`src/rtl/id_ex_reg.sv`:
```
// ID/EX pipeline register with bubble insertion, stall hold and load-use hazard detection.
// Define ID_EX_FORWARD_EN to build in EX-stage operand forwarding and forward capture on stall.
module id_ex_reg (
    input  logic        clk,
    input  logic        rst_n,
    input  logic        in_valid,
    input  logic        stall,
    input  logic        flush,
    input  logic [31:0] id_rs_data,
    input  logic [31:0] id_rt_data,
    input  logic [15:0] id_imm,
    input  logic [4:0]  id_shamt,
    input  logic [4:0]  id_rs,
    input  logic [4:0]  id_rt,
    input  logic [4:0]  id_dst,
    input  logic [3:0]  id_alu_op,
    input  logic        id_src_imm,
    input  logic        id_imm_zext,
    input  logic        id_shift,
    input  logic        id_reg_write,
    input  logic        id_mem_read,
    input  logic        id_mem_write,
    input  logic        exm_reg_write,
    input  logic [4:0]  exm_dst,
    input  logic [31:0] exm_result,
    input  logic        mwb_reg_write,
    input  logic [4:0]  mwb_dst,
    input  logic [31:0] mwb_result,
    output logic        ex_valid,
    output logic [31:0] ex_inputA,
    output logic [31:0] ex_inputB,
    output logic [31:0] ex_store_data,
    output logic [3:0]  ex_operation,
    output logic [4:0]  ex_dst,
    output logic        ex_reg_write,
    output logic        ex_mem_read,
    output logic        ex_mem_write,
    output logic        hazard
);

    typedef struct packed {
        logic        valid;
        logic [31:0] rs_data;
        logic [31:0] rt_data;
        logic [31:0] imm_ext;
        logic [4:0]  shamt;
        logic [4:0]  rs;
        logic [4:0]  rt;
        logic [4:0]  dst;
        logic [3:0]  alu_op;
        logic        src_imm;
        logic        shift;
        logic        reg_write;
        logic        mem_read;
        logic        mem_write;
    } ex_stage_t;

    ex_stage_t   stage_q;
    ex_stage_t   stage_d;
    ex_stage_t   bubble;
    ex_stage_t   load;
    logic [31:0] src_a;
    logic [31:0] src_b;

    // ALU opcode 4'b1111 yields a zero result, so a bubble is harmless downstream.
    always_comb begin
        bubble        = '0;
        bubble.alu_op = 4'b1111;
    end

    always_comb begin
        load.valid     = 1'b1;
        load.rs_data   = id_rs_data;
        load.rt_data   = id_rt_data;
        load.imm_ext   = id_imm_zext ? {16'b0, id_imm} : {{16{id_imm[15]}}, id_imm};
        load.shamt     = id_shamt;
        load.rs        = id_rs;
        load.rt        = id_rt;
        load.dst       = id_dst;
        load.alu_op    = id_alu_op;
        load.src_imm   = id_src_imm;
        load.shift     = id_shift;
        load.reg_write = id_reg_write;
        load.mem_read  = id_mem_read;
        load.mem_write = id_mem_write;
    end

`ifdef ID_EX_FORWARD_EN
    logic exm_hit_a;
    logic exm_hit_b;
    logic mwb_hit_a;
    logic mwb_hit_b;

    assign exm_hit_a = exm_reg_write && (exm_dst != 5'd0) && (exm_dst == stage_q.rs);
    assign exm_hit_b = exm_reg_write && (exm_dst != 5'd0) && (exm_dst == stage_q.rt);
    assign mwb_hit_a = mwb_reg_write && (mwb_dst != 5'd0) && (mwb_dst == stage_q.rs);
    assign mwb_hit_b = mwb_reg_write && (mwb_dst != 5'd0) && (mwb_dst == stage_q.rt);

    // The younger producer (EX/MEM) wins over MEM/WB.
    always_comb begin
        if (exm_hit_a) begin
            src_a = exm_result;
        end else if (mwb_hit_a) begin
            src_a = mwb_result;
        end else begin
            src_a = stage_q.rs_data;
        end
    end

    always_comb begin
        if (exm_hit_b) begin
            src_b = exm_result;
        end else if (mwb_hit_b) begin
            src_b = mwb_result;
        end else begin
            src_b = stage_q.rt_data;
        end
    end
`else
    logic unused_fwd;

    assign src_a      = stage_q.rs_data;
    assign src_b      = stage_q.rt_data;
    assign unused_fwd = ^{exm_result, mwb_reg_write, mwb_dst, mwb_result, stage_q.rs, stage_q.rt};
`endif

    always_comb begin
        stage_d = stage_q;
        if (flush || !in_valid) begin
            stage_d = bubble;
        end else if (stall) begin
`ifdef ID_EX_FORWARD_EN
            // Capture forwarded operands so they outlive the producer's retirement.
            stage_d.rs_data = src_a;
            stage_d.rt_data = src_b;
`endif
        end else begin
            stage_d = load;
        end
    end

    always_ff @(posedge clk or negedge rst_n) begin
        if (!rst_n) begin
            stage_q <= bubble;
        end else begin
            stage_q <= stage_d;
        end
    end

    assign ex_valid      = stage_q.valid;
    assign ex_inputA     = stage_q.shift ? {27'b0, stage_q.shamt} : src_a;
    assign ex_inputB     = stage_q.src_imm ? stage_q.imm_ext : src_b;
    assign ex_store_data = src_b;
    assign ex_operation  = stage_q.alu_op;
    assign ex_dst        = stage_q.dst;
    assign ex_reg_write  = stage_q.reg_write;
    assign ex_mem_read   = stage_q.mem_read;
    assign ex_mem_write  = stage_q.mem_write;

    logic load_use;

    assign load_use = stage_q.valid && stage_q.mem_read && (stage_q.dst != 5'd0) &&
                      ((stage_q.dst == id_rs) || (stage_q.dst == id_rt));

`ifdef ID_EX_FORWARD_EN
    assign hazard = load_use;
`else
    // Without forwarding, any in-flight writer of an ID source must drain first.
    function automatic logic raw_conflict(input logic [4:0] src);
        logic ex_hit;
        logic exm_hit;
        ex_hit  = stage_q.valid && stage_q.reg_write && (stage_q.dst == src);
        exm_hit = exm_reg_write && (exm_dst == src);
        return (src != 5'd0) && (ex_hit || exm_hit);
    endfunction

    assign hazard = load_use || raw_conflict(id_rs) || raw_conflict(id_rt);
`endif

endmodule

```
`config.mk`:
```
export PLATFORM = asap7
export DESIGN_NAME = id_ex_reg
export DESIGN_NICKNAME = d
export VERILOG_FILES = /design/src/rtl/id_ex_reg.sv
export SDC_FILE = /design/constraint.sdc
export NUM_CORES = 1
export LEC_CHECK = 0
export BUFFER_PORTS_ARGS = -buffer_cell BUFx2_ASAP7_75t_R
export CELL_PAD_IN_SITES_DETAIL_PLACEMENT = 0
export CELL_PAD_IN_SITES_GLOBAL_PLACEMENT = 2
export CORE_MARGIN = 2
export CORE_UTILIZATION = 32
export CORNER = WC
export CTS_BUF_LIST = BUFx2_ASAP7_75t_R BUFx4_ASAP7_75t_R BUFx8_ASAP7_75t_R
export DETAILED_ROUTE_END_ITERATION = 10
export PLACE_DENSITY = 0.88
export SETUP_SLACK_MARGIN = 20.0
export SYNTH_ARGS = -nofsm -noshare
export SYNTH_HDL_FRONTEND = slang
export SYNTH_SLANG_ARGS = --single-unit
```
`constraint.sdc`:
```
# times in ps, capacitances in fF
create_clock -name clk -period 650 [get_ports clk]
set_clock_uncertainty 10 [all_clocks]
set_input_delay 97.5 -clock clk [delete_from_list [all_inputs] [get_ports clk]]
set_output_delay 97.5 -clock clk [all_outputs]
set_load 3 [all_outputs]
```
* Word level (Yosys, flattened, before mapping) *
Index checks and enable logic that the tools add are counted.

storage, ports and cells
  bits in registers = 116
  latch bits = 0
  bits in writable memories = 0
  ROM bits = 0
  bits of input ports = 191
  output and inout port bits = 110
  word-level logic and storage cells = 42
  memories = 0

operators by class
  add/sub/neg operators = 0
  multipliers = 0
  divide/modulo/power cells = 0
  magnitude comparators = 0
  equality and inequality tests = 5
  shift operators = 0
  multiplexer cells = 5
  bitwise logic cells = 0
  reductions and logical operators = 20

operators by type and width
  operator            number
  $mux 126            2
  $mux 32             3
  $eq 5x5->1          4
  $reduce_bool 5->1   3
  $logic_and 1x1->1   10
  $logic_or 1x1->1    6
  $ne 2x1->1 const B  1
  $logic_not 1->1     1

* Longest topological paths before layout *
Gate-level depths: netlist of the first run.

  depth after elaboration = 6
  gate-level depth with buffers = 6
  gate-level depth less buffers = 4

* Least setup slack after synthesis of the first run *
Ideal clock, no wire load.

  path type = input to output
  from = input port id_rt[2]
  to = output port hazard
  data arrival time = 330.0 ps
  data required time = 542.5 ps
  slack = 212.5 ps
  stages = 4
  buffers on the path = 0
  cells stage by stage = OR5x1 OA211x2 AND5x1 OR4x1

between the ends
  cells in the longest elaborated chain, start to end = 5
  elaborated cells between the ends (all ways) = 11
  classes of those cells = eq/ne (2); reduce/logical (9)

ends and longest elaborated chain
  what                                                          line           RTL
  start, declared                                               14             input logic [4:0] id_rt,
  $eq 5x5->1 (on tied branches)                                 163, 172, 173
  $logic_or 1x1->1, or another cell as far along                163            ((stage_q.dst == id_rs) || (stage_q.dst == id_rt));
  $logic_and 1x1->1 / $logic_or 1x1->1 (equally long branches)  162, 174
  $logic_or 1x1->1 / $logic_and 1x1->1 (equally long branches)  177, 174
  $logic_or 1x1->1 (*)                                          177            assign hazard = load_use || raw_conflict(id_rs) || raw_conflict(id_rt);
  end, declared                                                 38             output logic hazard

Mark *: on every way between the ends. The rest lies on a longest branch, timed or not.

* Worst setup path in the final report of the first run *
  from = register stage_q (netlist bit ex_dst[2])
  to = output port hazard

between the ends
  cells in the longest elaborated chain, start to end = 6
  elaborated cells between the ends (all ways) = 14
  classes of those cells = eq/ne (2); reduce/logical (12)

ends and longest elaborated chain
  what                    line      RTL
  start, declared         58        ex_stage_t stage_q;
  start signal, assigned  144       stage_q <= bubble;
  start signal, assigned  146       stage_q <= stage_d;
  $eq 5x5->1              163, 172
  $logic_and 1x1->1       172       ex_hit = stage_q.valid && stage_q.reg_write && (stage_q.dst == src);
  $logic_or 1x1->1        174       return (src != 5'd0) && (ex_hit || exm_hit);
  $logic_and 1x1->1       174
  $logic_or 1x1->1        177
  $logic_or 1x1->1 (*)    177

Marked as above.

==> results of run 1 <==
==> what timing repair did <==
action	in CTS	in global routing
hold buffers	2	52
resized for setup	0	0
endpoints found under the hold margin	3	52
==> worst max-delay path, cell delays in order (launching register included) <==
cell,delay (ps)
DFFASRHQNx1,123
AND4x1,58
AOI211x1,32
OA211x2,56
OR4x1,59
BUFx2,39
==> how the worst max path moves through the flow <==
stage	from	to	slack [ps]	depth (start not counted)
6_report	ex_dst[2]	hazard	74	5
2_1_floorplan	id_rt[2]	hazard	213	4
3_5_place_dp	id_rs[0]	hazard	155	6
4_1_cts	ex_dst[2]	hazard	69	5
5_1_grt	ex_dst[2]	hazard	57	5
3_3_place_gp	id_rt[4]	hazard	153	6
==> metrics by stage <==
stage / util (%) / setup slack, ps / hold WS (ps) / cell area [µm²] / total power [mW]
after floorplan: - / 213 / 44.7 / 79.6 / 0.131
after global placement: 41.3 / 153 / 74.1 / 95.0 / 0.152
after detailed placement: 41.3 / 155 / 74.0 / 95.0 / 0.153
after CTS: 42.2 / 69.0 / 1.90 / 97.2 / 0.232
after global routing: 43.9 / 56.8 / 0.302 / 101 / 0.244
final: 43.9 / 74.0 / 7.77 / 101 / 0.234
==> flip-flops by register name, summed over array words and instances, names as in the netlist <==
register       cells
ex_store_data     32
src_a             32
stage_q           24
ex_dst             5
ex_operation       4
ex_mem_read        1
ex_mem_write       1
ex_reg_write       1
ex_valid           1
==> per-layer routing <==
| layer | share of wire, % | global-route usage (%) | vias up |
|---|---|---|---|
| M7 | 0 | 0 | - |
| M6 | 0 | 0 | 0 |
| M5 | 7.8 | 3.81 | 2 |
| M4 | 16 | 5.19 | 131 |
| M3 | 40 | 10.2 | 405 |
| M2 | 36 | 13.4 | 3209 |
| M1 | - | - | 2185 |
==> logic make-up (layout without fill, tap and decap cells) <==
logic type                after synthesis  in the layout  synth area share [%]
buffers and inverters                 182            417                  13.4
other                                   1            101                0.0581
DFF                                   101            101                  50.9
AOI/OAI and AO/OA                     144            144                  24.1
and+or+nand+nor                        66             66                  7.93
xor gates and xnor gates               17             17                  3.62
==> Yosys cell counts <==
library cell / number / area share, %
AOI21x1: 17 / 2.6
BUFx2: 74 / 7.2
OA22x2: 1 / 0.19
AND5x1: 2 / 0.31
NAND2x1: 23 / 2.7
AO22x1: 95 / 17
OA211x2: 2 / 0.31
AOI211x1: 1 / 0.23
OA21x2: 22 / 3.0
OR5x1: 2 / 0.31
AND2x2: 31 / 3.6
XNOR2x2: 9 / 1.9
AO32x1: 1 / 0.16
AND3x1: 1 / 0.12
INVx1: 108 / 6.3
DFFASRHQNx1: 101 / 51
XOR2x2: 8 / 1.7
AOI22x1: 5 / 0.97
OR4x1: 1 / 0.14
TIEHIx1: 1 / 0.058
AND4x1: 4 / 0.54
NOR2x1: 2 / 0.23
==> cells in the final DEF (no fill, tap or decap), types with 10 or more instances in the layout <==
cell type and n:
AND2x2 31, AO22x1 95, AOI21x1 17, BUFx2 291, BUFx4 10, DFFASRHQNx1 101
INVx1 108, NAND2x1 23, OA21x2 22, TIEHIx1 101
==> power groups by stage <==
| stage | sequential (mW) | clock, mW | combinational, mW |
|---|---|---|---|
| 6_report | 0.0951 | 0.0803 | 0.0586 |
| 2_1_floorplan | 0.0977 | 0 | 0.0332 |
| 5_1_grt | 0.0954 | 0.0863 | 0.0620 |
| 3_3_place_gp | 0.0980 | 0 | 0.0545 |
| 4_1_cts | 0.0952 | 0.0822 | 0.0549 |
| 3_5_place_dp | 0.0981 | 0 | 0.0545 |
==> final cells by class <==
| cell class | count | area, µm² | share of cell area [%] |
|---|---|---|---|
| multi-input cells | 227 | 26.8 | 26.5 |
| repair buffers | 293 | 21.4 | 21.2 |
| inverters | 108 | 4.72 | 4.68 |
| well taps | 112 | 3.27 | 3.23 |
| tie cells | 101 | 4.42 | 4.37 |
| flip-flops and latches | 101 | 38.3 | 37.9 |
| clock buffers | 10 | 0.991 | 0.982 |
| clock inverters | 6 | 1.06 | 1.05 |
==> qor.yml, run 1 <==
rrSetupSlack_ps: 418
finalHoldViolations: 0
track_usage_pct: 6.47
clockBufferDepth: 2
min_delay_path_depth: 2
drive_gt1_share_pct: 45.2
rr_startpoint: "ex_dst[2]"
fmax_mhz: 1740
tightest_slew_ps: 259
hp-start: "id_rt_data[18]"
period_share_pct: 88.6
grt_pass1_wl_um: 3010
synth.avg_cell_area_um2: 0.147
leakage_nw: 1040
clock_latency_ps: 95
period_needed_ps: 576
place_inst: 888
grt_pass1_vias: 5147
p_comb_share_pct: 25.0
rsz0062_at_grt: "no"
fin_cells: 958
p_sw_mw: 0.0867
reg2reg_depth: 2
ios: 301
synth_cells: 511
wl_m2_um: 753
ys_types: 22
antenna_left: 0
arrival_ps: 469
cts_buffers: 9
wl_m4_um: 344
clk_pin_slew_ps: 50
required_ps: 543
synth-seq-cells: 101
slew_viol_final: 0
r2r_end: "ex_dst[2]"
crit_type: "reg2out"
pwr-share-seq_pct: 40.7
dieArea_um2: 374
cts_tree: "built"
wl_um: 2110
cp_max_fo: 5
netlist_area_um2: 75.2
seq_area_frac_synth_pct: 50.9
viasPerCell: 6.19
ys_warn_count: 1
startpoint_type: "flop"
vias: 5932
design.core.area_um2: 230
hold_path.class: "in2reg"
clkPwrFrac_pct: 34.3
n_fill_cell: 1194
dpl.hpwl_um: 1580
cap_violations: 0
initial_core_util_pct: 32.7
cts-htree-levels: 3
grt_max_degree: 55
die_w_um: 19.3
postCtsSetupBuffers: 0
drt_iter0_drc: 129
finalWeightedCongestion: 0.547
internal_power_mw: 0.146
clock_sinks: 101
post-route-drc-count: 0
vdd_drop_max_mv: 0.916
antenna_cells: 0
wl_m3_um: 849
p_per_area_mw_per_mm2: 2320
slew-limit-headroom_pct: 19.1
final_nets: 1032
swShare_pct: 37.0
num_rows: 56
synthToLayoutAreaGrowth_pct: 34.2
grt_overflow: 0
endpoint_kind: "output port"
status: "completed"
worstHoldEndpoint: "ex_store_data[18]"
drtPass1Iterations: 3
cts-root-buf: "BUFx4"
setup_tns_ps: 0
io_buffers: 230
drt-wirelength-per-cell_um: 2.20
final-setup-viol-count: 0
die_h_um: 19.3
Power figures use the tool's default switching activity.
==> run 2: changes to the inputs <==
- RECOVER_POWER: default -> 50
==> qor.yml, run 2 (synthesized netlist as in run 1, its figures left out) <==
vdd_drop_max_mv: 0.915
die_h_um: 19.3
internal_power_mw: 0.146
vias: 5935
io_buffers: 230
grt_max_degree: 55
clk_pin_slew_ps: 50
design.core.area_um2: 230
grt_pass1_wl_um: 3010
slew-limit-headroom_pct: 4.34
final_nets: 1032
dieArea_um2: 374
period_share_pct: 88.6
initial_core_util_pct: 32.7
holdBufCountCts: 2
final-setup-viol-count: 0
rr_startpoint: "ex_dst[2]"
finalHoldViolations: 0
synthToLayoutAreaGrowth_pct: 34.1
p_sw_mw: 0.0867
grt_pass1_vias: 5147
cts_buffers: 9
ios: 301
multi_input_area_um2: 26.8
required_ps: 543
slew_viol_final: 0
post-route-drc-count: 0
cts.repair.resized: 0
m3_usage_pct: 10.2
fmax_mhz: 1740
antenna_cells: 0
clock_latency_ps: 96
drive_gt1_share_pct: 45.2
drtPass1Iterations: 3
track_usage_pct: 6.47
clockBufferDepth: 2
period_needed_ps: 576
hold_path.class: "in2reg"
clock_sinks: 101
postCtsSetupBuffers: 0
cp_max_fo: 5
cap_violations: 0
seq_area_um2: 38.3
p_comb_share_pct: 25.0
finalWeightedCongestion: 0.547
grt_overflow: 0
n_fill_cell: 1192
leakage_nw: 1030
drt_iter0_drc: 129
busiest_layer: "M2"
tightest_slew_ps: 306
layout_common_cells: "BUFx2 (293), INVx1 (108), DFFASRHQNx1 (101), TIEHIx1 (101), AO22x1 (95)"
startpoint_type: "flop"
p_per_area_mw_per_mm2: 2320
hp-start: "id_rt_data[18]"
cts-htree-levels: 3
reg2reg_depth: 2
final_common_cell: "BUFx2"
min_delay_path_depth: 2
swShare_pct: 37.1
viasPerCell: 6.20
cts-root-buf: "BUFx4"
status: "completed"
die_w_um: 19.3
r2r_end: "ex_dst[2]"
worstHoldEndpoint: "ex_store_data[18]"
grt_util_m4_pct: 5.19
whs_ps: 7.71
drt-wirelength-per-cell_um: 2.20
grt_use_m2_pct: 13.4
pwr-share-seq_pct: 40.7
p_total_mw: 0.234
num_rows: 56
rsz0062_at_grt: "no"
rrSetupSlack_ps: 418
arrival_ps: 469
crit_type: "reg2out"
endpoint_kind: "output port"
dpl.hpwl_um: 1580
setup_tns_ps: 0
cts_tree: "built"
clkPwrFrac_pct: 34.3
antenna_left: 0
wl_um: 2110
-- run 2: power groups by stage --
stage          Clock [mW]  Sequential (mW)  Combinational (mW)
2_1_floorplan           0           0.0977              0.0332
3_3_place_gp            0           0.0980              0.0545
3_5_place_dp            0           0.0981              0.0545
4_1_cts            0.0822           0.0952              0.0549
5_1_grt            0.0863           0.0954              0.0619
6_report           0.0803           0.0951              0.0584
-- run 2: stage by stage --
step	instance area, µm²	instances	utilization (%)	worst slack [ps]
floorplan	79.6	611	-	213
global placement	95.0	888	41.3	153
CTS	97.2	906	42.2	69.0
detailed placement	95.0	888	41.3	155
global route	101	958	43.8	56.8
finish	101	958	43.8	73.9
-- run 2: how the worst max path moves through the flow --
| stage | start | endpoint | slack [ps] |
|---|---|---|---|
| global route | ex_dst[2] | hazard | 57 |
| floorplan | id_rt[2] | hazard | 213 |
| CTS | ex_dst[2] | hazard | 69 |
| finish | ex_dst[2] | hazard | 74 |
| detailed placement | id_rs[0] | hazard | 155 |
| global placement | id_rt[4] | hazard | 153 |
-- run 2: critical path, cell delays in order, from the launching register on --
cell         delay, ps
DFFASRHQNx1        123
AND4x1              58
AOI211x1            32
OA211x2             56
OR4x1               59
BUFx2               39
-- run 2: area by class of cell --
type                            count  area share (%)
Clock buffer                       10           0.983
Clock inverter                      6            1.05
Inverter                          108            4.68
Multi-Input combinational cell    227            26.5
Sequential cell                   101            37.9
Tap cell                          112            3.24
Tie cell                          101            4.38
Timing Repair Buffer              293            21.2
-- run 2: metal layers --
metal	vias up	wire length (µm)	share of wire, %
M7	-	0	0
M6	0	0	0
M5	2	164	7.8
M4	131	345	16
M3	407	848	40
M2	3210	753	36
M1	2185	-	-
